--- src/rtl/spi_reg_ctrl.sv ---
// spi_reg_ctrl
//   Command/register-access controller behind the byte interface of an
//   asynchronous SPI slave. The first byte of a transaction is a command
//   (MSB = read flag, low 7 bits = start address). It is followed either by
//   auto-incrementing register writes or by auto-incrementing register reads
//   that are prefetched one byte ahead.
//
// Ports
//   clk        in   gated SPI-derived clock, posedge only
//   reset      in   async active-high reset (slave select inactive)
//   ready      in   one-cycle byte boundary pulse; mdat valid, sdat updated
//   mdat       in   [0:7] byte from master, bit 0 = MSB
//   sdat       out  [0:7] next byte to transmit (registered)
//   reg_addr   out  [0:6] register address (internal address counter)
//   reg_wdata  out  [0:7] register write data (registered)
//   reg_we     out  one-cycle write strobe
//   reg_re     out  one-cycle read strobe, data sampled on the next posedge
//   reg_rdata  in   [0:7] register read data
//   oor        out  sticky out-of-range flag for the current transaction
//
// State | meaning
//   CMD | waiting for the command byte
//   WR  | write burst: every data byte is written, address post-increments
//   RD  | read burst: every byte boundary sends the prefetched byte and
//       | fetches the next address
module spi_reg_ctrl #(
  parameter int          NREG   = 128,
  parameter logic [7:0]  STATUS = 8'hA5
) (
  input  logic       clk,
  input  logic       reset,
  input  logic       ready,
  input  logic [0:7] mdat,
  output logic [0:7] sdat,
  output logic [0:6] reg_addr,
  output logic [0:7] reg_wdata,
  output logic       reg_we,
  output logic       reg_re,
  input  logic [0:7] reg_rdata,
  output logic       oor
);

  typedef enum logic [1:0] {
    CMD = 2'd0,
    WR  = 2'd1,
    RD  = 2'd2
  } state_t;

  localparam logic [7:0] NREG_W = 8'(NREG);

  state_t     state_q, state_d;
  logic [0:6] addr_q, addr_d;
  logic [0:7] sdat_q, sdat_d;
  logic [0:7] wdata_q, wdata_d;
  logic [0:7] pbuf_q, pbuf_d;
  logic       we_q, we_d;
  logic       re_q, re_d;
  logic       oor_q, oor_d;
  logic       pend_q, pend_d;
  logic       addr_oor;

  // Zero-extend so that NREG = 128 never flags an address as out of range.
  assign addr_oor = ({1'b0, addr_q} >= NREG_W);

  always_ff @(posedge clk or posedge reset) begin
    if (reset) begin
      state_q <= CMD;
      addr_q  <= '0;
      sdat_q  <= STATUS;
      wdata_q <= '0;
      pbuf_q  <= '0;
      we_q    <= 1'b0;
      re_q    <= 1'b0;
      oor_q   <= 1'b0;
      pend_q  <= 1'b0;
    end else begin
      state_q <= state_d;
      addr_q  <= addr_d;
      sdat_q  <= sdat_d;
      wdata_q <= wdata_d;
      pbuf_q  <= pbuf_d;
      we_q    <= we_d;
      re_q    <= re_d;
      oor_q   <= oor_d;
      pend_q  <= pend_d;
    end
  end

  always_comb begin
    state_d = state_q;
    addr_d  = addr_q;
    sdat_d  = sdat_q;
    wdata_d = wdata_q;
    pbuf_d  = pbuf_q;
    we_d    = 1'b0;
    re_d    = 1'b0;
    oor_d   = oor_q;
    pend_d  = pend_q;

    // Edge that ends a strobe: post-increment, and capture read data.
    if (we_q || re_q) begin
      addr_d = addr_q + 7'd1;
    end
    if (re_q) begin
      pbuf_d = reg_rdata;
    end

    // Pending access is issued in the first cycle after the byte boundary.
    // An out-of-range access is skipped but still advances the address so
    // the burst stays aligned with the master's byte count.
    if (pend_q && !ready) begin
      pend_d = 1'b0;
      if (addr_oor) begin
        oor_d  = 1'b1;
        addr_d = addr_q + 7'd1;
        if (state_q == RD) begin
          pbuf_d = '0;
        end
      end else if (state_q == RD) begin
        re_d = 1'b1;
      end else begin
        we_d = 1'b1;
      end
    end

    case (state_q)
      CMD: begin
        if (ready) begin
          addr_d = mdat[1:7];
          sdat_d = STATUS;
          if (mdat[0]) begin
            state_d = RD;
            pend_d  = 1'b1;
          end else begin
            state_d = WR;
          end
        end
      end
      WR: begin
        if (ready) begin
          wdata_d = mdat;
          sdat_d  = mdat;
          pend_d  = 1'b1;
        end
      end
      RD: begin
        if (ready) begin
          sdat_d = pbuf_q;
          pend_d = 1'b1;
        end
      end
      default: begin
        state_d = CMD;
      end
    endcase
  end

  assign sdat      = sdat_q;
  assign reg_addr  = addr_q;
  assign reg_wdata = wdata_q;
  assign reg_we    = we_q;
  assign reg_re    = re_q;
  assign oor       = oor_q;

endmodule
--- config.mk ---
export PLATFORM = asap7
export DESIGN_NAME = spi_reg_ctrl
export DESIGN_NICKNAME = d
export VERILOG_FILES = /design/src/rtl/spi_reg_ctrl.sv
export SDC_FILE = /design/constraint.sdc
export NUM_CORES = 1
export LEC_CHECK = 0
export BUFFER_PORTS_ARGS = -buffer_cell BUFx2_ASAP7_75t_R
export CORE_ASPECT_RATIO = 1.5
export CORE_MARGIN = 1
export CORE_UTILIZATION = 50
export CORNER = TC
export DETAILED_ROUTE_END_ITERATION = 10
export HOLD_SLACK_MARGIN = 6.0
export PLACE_DENSITY = 0.75
export SYNTH_ARGS = -nofsm -noshare
export SYNTH_HDL_FRONTEND = slang
export SYNTH_SLANG_ARGS = --single-unit
--- constraint.sdc ---
# times in ps, capacitances in fF
create_clock -name clk -period 610 [get_ports clk]
set_input_delay 122 -clock clk [delete_from_list [all_inputs] [get_ports clk]]
set_output_delay 122 -clock clk [all_outputs]
set_load 5 [all_outputs]
# Word-level counts from Yosys, hierarchy flattened
# Cells that the tools add are included.
# word_totals
inputBits	19
n_memories	0
mem_bits_rw	0
rom_bits	0
reg_bits	36
latch_bits	0
# op_classes
n_bitwise	1
n_lt_le_gt_ge	0
n_reduce_logical	9
mux	19
n_shift	0
mul	0
n_div	0
addsub	1
eq_ne	5
# op_table
operator	n
8-bit 2-to-1 mux	3
8-bit one-hot mux with 3 select lines	1
7-bit 2-to-1 mux	3
1-bit 2-to-1 mux	8
7-bit by 1-bit adder with 7-bit output, second input constant	1
2-bit != test, second input constant	3
2-bit 2-to-1 mux	2
2-bit one-hot mux with 2 select lines	1
2-bit AND reduction	2
4-bit AND reduction	1
3-bit nonzero test	1
2-bit by 1-bit == test with 1-bit output, second input constant	1
2-bit == test, second input constant	1
2-bit zero test	1
1-bit one-hot mux with 2 select lines	1
2-bit OR reduction	1
1-bit logical AND	1
1-bit zero test	1
1-bit logical OR	1
1-bit NOT	1

# Depth between registers and ports, before layout
# Gate-level depths: netlist (run 1).
# depth
depth_word	6
mapped_depth	7
depth_no_buf	4

# Worst setup path before layout (run 1)
# OpenSTA, ideal clock, no wires.
# synth_timing
path_kind	register -> output
startpoint	register re_q (netlist: reg_re)
endpoint	output port reg_re
t_arrival_ps	150.3
path_stages_with_launch	3
n_path_buf	1
path_slack_ps	337.7
t_required_ps	488.0
cell_sequence	DFFASRHQNx1 BUFx2 INVx1
# synth_rtl
element	line_no	source
start: declaration	57	logic re_q, re_d;
start signal: assignment	83	re_q <= re_d;
end: declaration	38	output logic reg_re,
# No word-level cell between the ends.

# Final worst setup path (run 1)
# layout_timing
startpoint	register re_q (netlist: reg_re)
endpoint	output port reg_re
# No word-level cell between the ends.

==> results.txt, run 1 <==
Via Count: 1766
Seq/Total Area, Yosys: 53.18%
CTS sink cnt: 36
final WL: 481 um
I/O pin total: 45
Post-DP HPWL: 382.3 um
area grow syn2layout: 26.25%
worst hold start: sdat[0]
Synth area leaders: DFFASRHQNx1, INVx1, OA21x2, AND2x2, AO22x1
unrepaired setup endpoints after global routing: no
Simple-Gate Fraction of Synth Area: 13.86%
Critical R2R Capture: reg_addr[2]
first-pass GRT wire length: 786 um
chip width: 7.849 um
peak supply drop: 0.004364 V
synth unique cells: 25
clock-pin slew on the worst setup and hold paths: 32 ps
TritonCTS clock tree: done
crit path from: reg_re
H-tree Lvls: 2
Max Freq: 2688 MHz
# fillers: 308
Final WS setup: 238.0 ps
Hold Path Class: reg2reg
Pins Over Slew Limit: 0
area fraction of the dominant cell type after synthesis: 53.18%
Placement Rows: 32
Fin. Hold Viols: 0
Worst R2R Start: reg_re
status: finished, final reports clean
WL/cell: 1.513 um
commonest cells in the netlist: INVx1, DFFASRHQNx1, AND2x2
die height: 10.77 um
post-layout min period: 372.0 ps
LEAKAGE: 19.49 nW
Yosys reg bits: 36
Max Clock Skew: 5.025 ps
Placed Instance Area: 31.68 um^2
CP required: 488 ps
CTS Hold Bufs: 0
Worst Hold Depth: 1
area leader, netlist: DFFASRHQNx1
clk root buf: BUFx2
critical path fanouts, max: 15
largest family of logic cells by synthesized area: compound AO/OA/AOI/OAI gates
IO Port Bufs: 43
Layout Nets: 273
max-capacitance violation count: 0
Overall Global Routing Usage: 7.508%
Max-slew headroom: 34.05%
DRT iter0 DRCs: 48
fin area: 32.40 um^2
Syn Area/Cell: 0.1475 um^2
placed cells: 311
drt drc: 0
Setup TNS Final: 0 ps
non-filler cells, final: 318
Initial Util: 51.40%
global route overflow: 0
Syn. warnings: 1
number of setup buffers added after CTS: 0
Setup crit end kind: primary output
Vias per Instance: 5.553
worst skew pair latency: 52 ps
largest net degree at the start of global routing: 24
clock buffer depth: 2
gpl congestion: 0.5091
r2r worst-path depth: 4
critical path class: reg2out
core area: 49.92 um^2
Critical Path AT: 250 ps
die area: 84.57 um^2
adder-cell share of the synthesized area: 0%
flop2flop setup slack: 336 ps
vias in the first global route: 1709
PwrDens: 11070 nW/um^2
final worst-path cycle share: 60.98%
final setup vio count: 0
Synth Instances: 174
CTS Buf Count: 5
most used flip-flop cell after synthesis: DFFASRHQNx1
XOR/XNOR share of the synthesized area: 2.614%
FFs w/ async S/R, synth: 100.0%
Power Total: 0.0003585 W
synthesized area: 25.66 um^2
share of cells above drive strength 1: 33.46%
antenna diode count: 0
Worst setup SP type: register
count leader, synth: INVx1
worst-margin pin slew: 211.0 ps
TritonRoute pass-1 iters: 2
PostCTS Resize Cnt: 0
Worst Hold End: sdat[0]
DRT antenna net count: 0
compound-gate portion of the synthesized area: 20.91%
dpl ws: 271.1 ps
==> routing by layer <==
layer / vias up / wire, um / global-route usage [%]
M5: 0 / 23 / 3.158
M6: 0 / 0 / 0
M3: 99 / 255 / 16.02
M7: - / 0 / 0
M4: 24 / 45 / 2.693
M1: 676 / - / -
M2: 967 / 155 / 14.81
==> worst max-delay path, cell delays in order, from the launching register on <==
cell	delay, ps
DFFASRHQNx1	111
INVx1	45
BUFx2	38
==> stage by stage <==
step / util, % / hold WS, ps
final: 64.89 / 58.63
after global routing: 64.89 / 59.18
after CTS: 64.89 / 58.43
after detailed placement: 63.46 / 59.66
after global placement: 63.46 / 58.80
after floorplan: - / 55.25
==> logic make-up after synthesis <==
kind of cell | after synthesis
AO/OA/AOI/OAI | 47
buffers and inverters | 45
XOR/XNOR | 4
AND/OR/NAND/NOR | 40
other | 2
flip-flops | 36
==> sequential cells by signal, indices dropped and copies added (netlist names) <==
register and count:
pbuf_q 8, reg_wdata 8, sdat 8, reg_addr 7, state_q 2, pend_q 1
reg_re 1, reg_we 1
==> cell usage in the layout (no fill, tap or decap) <==
cell and instances:
BUFx2 48, AO221x1 1, XNOR2x2 2, DFFASRHQNx1 36
OAI21x1 2, NAND2x1 14, AO21x1 13, AND2x2 15
OR5x1 1, BUFx8 2, XNOR2x1 2, OR4x1 2
OA222x2 1, TIEHIx1 36, OR3x1 4, AOI22x1 4
AO22x1 10, INVx3 1, TIELOx1 1, INVx1 38
AO32x1 1, AO211x2 1, OA21x2 14, AND3x1 4
BUFx3 1
==> final cells by class <==
cell class | instances | area [um^2] | area share, %
clock buffer | 7 | 0.7144 | 2.205
inverter | 39 | 1.735 | 5.356
multi-input combinational | 91 | 9.594 | 29.61
sequential | 36 | 13.65 | 42.12
tap | 64 | 1.866 | 5.761
tie | 37 | 1.618 | 4.995
timing repair buffer | 44 | 3.222 | 9.946
==> worst max-delay path by stage <==
| stage | end | slack (ps) |
|---|---|---|
| floorplan | reg_re | 338 |
| global placement | reg_wdata[2] | 276 |
| detailed placement | reg_wdata[2] | 271 |
| CTS | reg_re | 234 |
| global route | reg_re | 222 |
| finish | reg_re | 238 |
==> where the power goes <==
group          leakage (nW)  switching [W]  total (W)  internal (W)
clock                 0.819      0.0000219  0.0000412     0.0000193
sequential             6.37      0.0000272   0.000142      0.000114
combinational          12.3      0.0000963   0.000176     0.0000793
total                  19.5       0.000145   0.000358      0.000213
No activity file was read; power rests on OpenSTA's default activity.
==> run 2, diff against run 1 <==
CORE_UTILIZATION = 49   (was 50)
PLACE_DENSITY = 0.77   (was 0.75)
clock period = 310 ps   (was 610 ps; I/O delays follow)
==> run 2 against run 1 <==
Net effect: core utilization increased by 0.32 points; via count increased by 0.40%; wire length increased by 1.7%; register-to-register slack got worse by 270 ps; final cell count increased by 1.9%; critical path type unchanged.
==> results.txt, run 2 (synthesis gave the netlist of run 1 again) <==
gpl congestion: 0.5285 (+3.8%)
Max Freq: 3534 MHz
chip width: 7.908 um (+0.75%)
worst skew pair latency: 51 ps (about the same)
Placement Rows: 32 (unchanged)
dpl ws: 64.30 ps (-206.8 ps)
TritonRoute pass-1 iters: 3 (+1)
core area: 50.39 um^2 (+0.93%)
H-tree Lvls: 2 (unchanged)
area grow syn2layout: 28.07%
share of cells above drive strength 1: 35.00% (+1.5 points)
CTS Buf Count: 5 (unchanged)
DRT iter0 DRCs: 44 (-8.3%)
critical path class: reg2out
placed cells: 316 (+1.6%)
clock-pin slew on the worst setup and hold paths: 31 ps (about the same)
Vias per Instance: 5.472 (-1.5%)
post-layout min period: 282.9 ps
LEAKAGE: 20.16 nW (+3.5%)
Max Clock Skew: 4.338 ps (-0.6874 ps)
delay-heaviest family, CP: buffers and inverters
r2r worst-path depth: 3 (-1)
Setup TNS Final: 0 ps (unchanged)
crit-path cells: BUFx3 > INVx1 > BUFx2
Fin. Hold Viols: 0 (unchanged)
Critical Path AT: 221 ps (-29 ps)
Hold Path Class: in2reg
slowest stage cell on the critical path: DFFASRHQNx1
Buf+Inv Stages, Crit Path: 3 (+1)
commonest non-fill, non-tap cell in the layout: BUFx2
WL/cell: 1.509 um (-0.22%)
Initial Util: 50.93% (-0.48 points)
first-pass GRT wire length: 804 um (+2.3%)
final worst-path cycle share: 91.27%
Pins Over Slew Limit: 0 (unchanged)
antenna diode count: 0 (unchanged)
Placed Instance Area: 32.18 um^2 (+1.6%)
Worst setup SP type: register
worst-margin pin slew: 151.1 ps (-59.95 ps)
clock buffer depth: 2 (unchanged)
fin area: 32.86 um^2 (+1.4%)
global route overflow: 0 (unchanged)
final WL: 489 um (+1.7%)
critical path depth: 3 (+1)
CTS Hold Bufs: 0 (unchanged)
Setup crit end kind: primary output
Post-DP HPWL: 392.4 um (+2.6%)
DRT antenna net count: 0 (unchanged)
Via Count: 1773 (+0.40%)
clk root buf: BUFx2
max-capacitance violation count: 0 (unchanged)
PwrDens: 21470 nW/um^2 (+94%)
non-filler cells, final: 324 (+1.9%)
Worst Hold Depth: 2 (+1)
CTS sink cnt: 36 (unchanged)
Final WS setup: 27.06 ps (-211.0 ps)
final setup vio count: 0 (unchanged)
Max-slew headroom: 52.79% (+19 points)
number of setup buffers added after CTS: 0 (unchanged)
drt drc: 0 (unchanged)
commonest non-fill, non-tap cells in the layout: BUFx2, INVx1, DFFASRHQNx1, TIEHIx1, AND2x2
TritonCTS clock tree: done
I/O pin total: 45 (unchanged)
largest net degree at the start of global routing: 17 (-29%)
Layout Nets: 278 (+1.8%)
CP required: 248 ps (-240 ps)
# fillers: 299 (-2.9%)
unrepaired setup endpoints after global routing: no
peak supply drop: 0.008776 V (+100%)
max incr delay on CP: 70 ps (-41 ps)
PostCTS Resize Cnt: 0 (unchanged)
Hold Slack: 24.37 ps (-34.25 ps)
status: finished, final reports clean
vias in the first global route: 1775 (+3.9%)
critical path fanouts, max: 14 (-1)
Overall Global Routing Usage: 7.532% (+0.023 points)
IO Port Bufs: 43 (unchanged)
die height: 10.86 um (+0.82%)
die area: 85.90 um^2 (+1.6%)
-- run 2: layout make-up --
class | count | area, um^2 | share of cell area, %
Clock buffer | 8 | 0.6853 | 2.085
Tap cell | 64 | 1.866 | 5.679
Tie cell | 37 | 1.618 | 4.925
Multi-Input combinational cell | 91 | 9.594 | 29.19
Sequential cell | 36 | 13.65 | 41.53
Inverter | 39 | 1.735 | 5.280
Timing Repair Buffer | 49 | 3.718 | 11.31
-- run 2: worst paths after layout --
path | start | endpoint | slack (ps)
max in group asynchronous | reset | reg_addr[6] | 184
min in group asynchronous | reset | reg_addr[5] | 39
worst max-delay path | reg_re | reg_re | 27
worst min-delay path | reg_rdata[6] | pbuf_q[6] | 24
worst max register to register | state_q[0] | reg_wdata[1] | 70
worst min register to register | sdat[7] | sdat[7] | 57
-- run 2: layer usage --
metal	wire length (um)	part of all wire, %	GRT usage [%]
M2	158	32	14.64
M3	262	54	15.98
M4	40	8.2	2.560
M5	28	5.7	3.529
M6	0	0	0
M7	0	0	0
-- run 2: power by group --
| group | switching [W] | total (W) | internal [W] |
|---|---|---|---|
| logic | 0.000196 | 0.000357 | 0.000161 |
| clock network | 0.0000427 | 0.0000761 | 0.0000334 |
| registers | 0.0000478 | 0.000273 | 0.000225 |
| total | 0.000286 | 0.000706 | 0.000419 |
-- run 2: per-stage QoR --
step                      total power (W)  util (%)
after floorplan                 0.0005590         -
after global placement          0.0006316     63.86
after detailed placement        0.0006355     63.86
after CTS                       0.0007089     65.22
after global routing            0.0007302     65.22
final                           0.0007057     65.22
==> run 3, diff against run 2 <==
--- a/config.mk
+++ b/config.mk
@@ -10,3 +10,3 @@
 export CORE_MARGIN = 1
-export CORE_UTILIZATION = 49
+export CORE_UTILIZATION = 45
 export CORNER = TC
@@ -14,3 +14,3 @@
 export HOLD_SLACK_MARGIN = 6.0
-export PLACE_DENSITY = 0.77
+export PLACE_DENSITY = 0.69
 export SYNTH_ARGS = -nofsm -noshare
--- a/constraint.sdc
+++ b/constraint.sdc
@@ -4,2 +4,2 @@
 set_output_delay 62 -clock clk [all_outputs]
-set_load 5 [all_outputs]
+set_load 1 [all_outputs]
==> run 3 against run 2 <==
Net effect: register-to-register slack improved by 3 ps; clock power rose by 5.9%; setup slack improved by 15 ps; power fell by 9.3%; critical path type unchanged; largest power group unchanged.
==> results.txt, run 3 (synthesis gave the netlist of run 1 again) <==
status: finished, final reports clean
clock-pin slew on the worst setup and hold paths: 32 ps (about the same)
Overall Global Routing Usage: 6.758% (-0.77 points)
first-pass GRT wire length: 775 um (-3.6%)
Layout Nets: 277 (-0.36%)
final worst-path cycle share: 86.56% (-4.7 points)
commonest non-fill, non-tap cells in the layout: BUFx2, INVx1, DFFASRHQNx1, TIEHIx1, AND2x2
chip width: 8.165 um (+3.2%)
final setup vio count: 0 (unchanged)
Placement Rows: 33 (+3.1%)
CTS sink cnt: 36 (unchanged)
area grow syn2layout: 28.29%
Max Clock Skew: 5.100 ps (+0.7625 ps)
critical path fanouts, max: 8 (-6)
post-layout min period: 268.3 ps (-14.60 ps)
core area: 54.37 um^2 (+7.9%)
PostCTS Resize Cnt: 0 (unchanged)
flop2flop setup slack: 73 ps (+3 ps)
worst skew pair latency: 52 ps (about the same)
WL/cell: 1.451 um (-3.9%)
DRT antenna net count: 0 (unchanged)
die area: 91.84 um^2 (+6.9%)
Max-slew headroom: 78.42% (+26 points)
Post-DP HPWL: 369.7 um (-5.8%)
CTS Hold Bufs: 0 (unchanged)
gpl congestion: 0.4935 (-6.6%)
CTS Buf Count: 5 (unchanged)
Via Count: 1744 (-1.6%)
Max Freq: 3727 MHz (+5.4%)
largest net degree at the start of global routing: 37 (+20)
H-tree Lvls: 2 (unchanged)
clk root buf: BUFx2
Fin. Hold Viols: 0 (unchanged)
PwrDens: 19430 nW/um^2 (-9.5%)
Pins Over Slew Limit: 0 (unchanged)
DRT iter0 DRCs: 40 (-9.1%)
die height: 11.25 um (+3.6%)
Vias per Instance: 5.383 (-1.6%)
drt drc: 0 (unchanged)
Setup TNS Final: 0 ps (unchanged)
critical path class: reg2out
CP required: 248 ps (about the same)
Hold Path Class: in2reg
vias in the first global route: 1686 (-5.0%)
global route overflow: 0 (unchanged)
number of setup buffers added after CTS: 0 (unchanged)
Initial Util: 47.20% (-3.7 points)
TritonCTS clock tree: done
Critical Path AT: 206 ps (-15 ps)
peak supply drop: 0.003046 V (-65%)
Final Util: 60.55% (-4.7 points)
TritonRoute pass-1 iters: 4 (+1)
final WL: 470 um (-3.9%)
worst-margin pin slew: 69.04 ps (-82.03 ps)
LEAKAGE: 20.33 nW (+0.83%)
unrepaired setup endpoints after global routing: no
Worst setup SP type: register
commonest non-fill, non-tap cell in the layout: BUFx2
IO Port Bufs: 43 (unchanged)
placed cells: 317 (+0.32%)
antenna diode count: 0 (unchanged)
fin area: 32.92 um^2 (+0.18%)
I/O pin total: 45 (unchanged)
max-capacitance violation count: 0 (unchanged)
non-filler cells, final: 324 (unchanged)
Power Total: 0.0006398 W (-9.3%)
Setup crit end kind: primary output
clock buffer depth: 2 (unchanged)
share of cells above drive strength 1: 34.50% (-0.50 points)
Placed Instance Area: 32.21 um^2 (about the same)
==> run 3: cell types whose count changed in the layout (fill, tap and decap cells not counted) <==
cell / previous run / this run
BUFx3: 5 / 3
BUFx8: 1 / 2
BUFx6f: 1 / 2
BUFx2: 50 / 48
==> run 3: final timing paths <==
check / to / from / cells past startpoint
max in group asynchronous: sdat[5] / reset / 3
setup / recovery: reg_re / reg_re / 2
hold / removal: pbuf_q[4] / reg_rdata[4] / 2
hold reg to reg: sdat[5] / sdat[5] / 1
min in group asynchronous: reg_addr[5] / reset / 3
setup reg to reg: reg_addr[2] / reg_re / 4
==> run 3: report_power, final <==
part           switching, W  internal, W   total, W
Clock             0.0000427    0.0000379  0.0000806
Combinational      0.000127     0.000160   0.000286
Sequential        0.0000477     0.000225   0.000273
==> run 3: cell type report <==
cell class	count	area, um^2
fill	315	21.45
sequential	36	13.65
multi-input combinational	91	9.594
timing repair buffer	48	3.689
tap	66	1.925
inverter	39	1.735
tie	37	1.618
clock buffer	7	0.7144
==> run 3: layer usage <==
| metal | global-route usage, % | up-vias | wire, um |
|---|---|---|---|
| M2 | 12.88 | 936 | 159 |
| M3 | 14.64 | 97 | 245 |
| M7 | 0 | - | 0 |
| M5 | 2.311 | 0 | 17 |
| M6 | 0 | 0 | 0 |
| M4 | 3.239 | 25 | 48 |
| M1 | - | 686 | - |
==> run 3: worst max-delay path, stage by stage (launching register included) <==
cell	delay [ps]
DFFASRHQNx1	90
INVx1	36
BUFx2	28
==> run 3: stage by stage <==
stage / worst slack, ps / hold slack (ps)
after global placement: 62.67 / 59.10
after detailed placement: 59.93 / 57.89
after global routing: 29.39 / 18.09
after CTS: 37.50 / 22.02
final: 41.65 / 23.93
after floorplan: 95.28 / 55.25
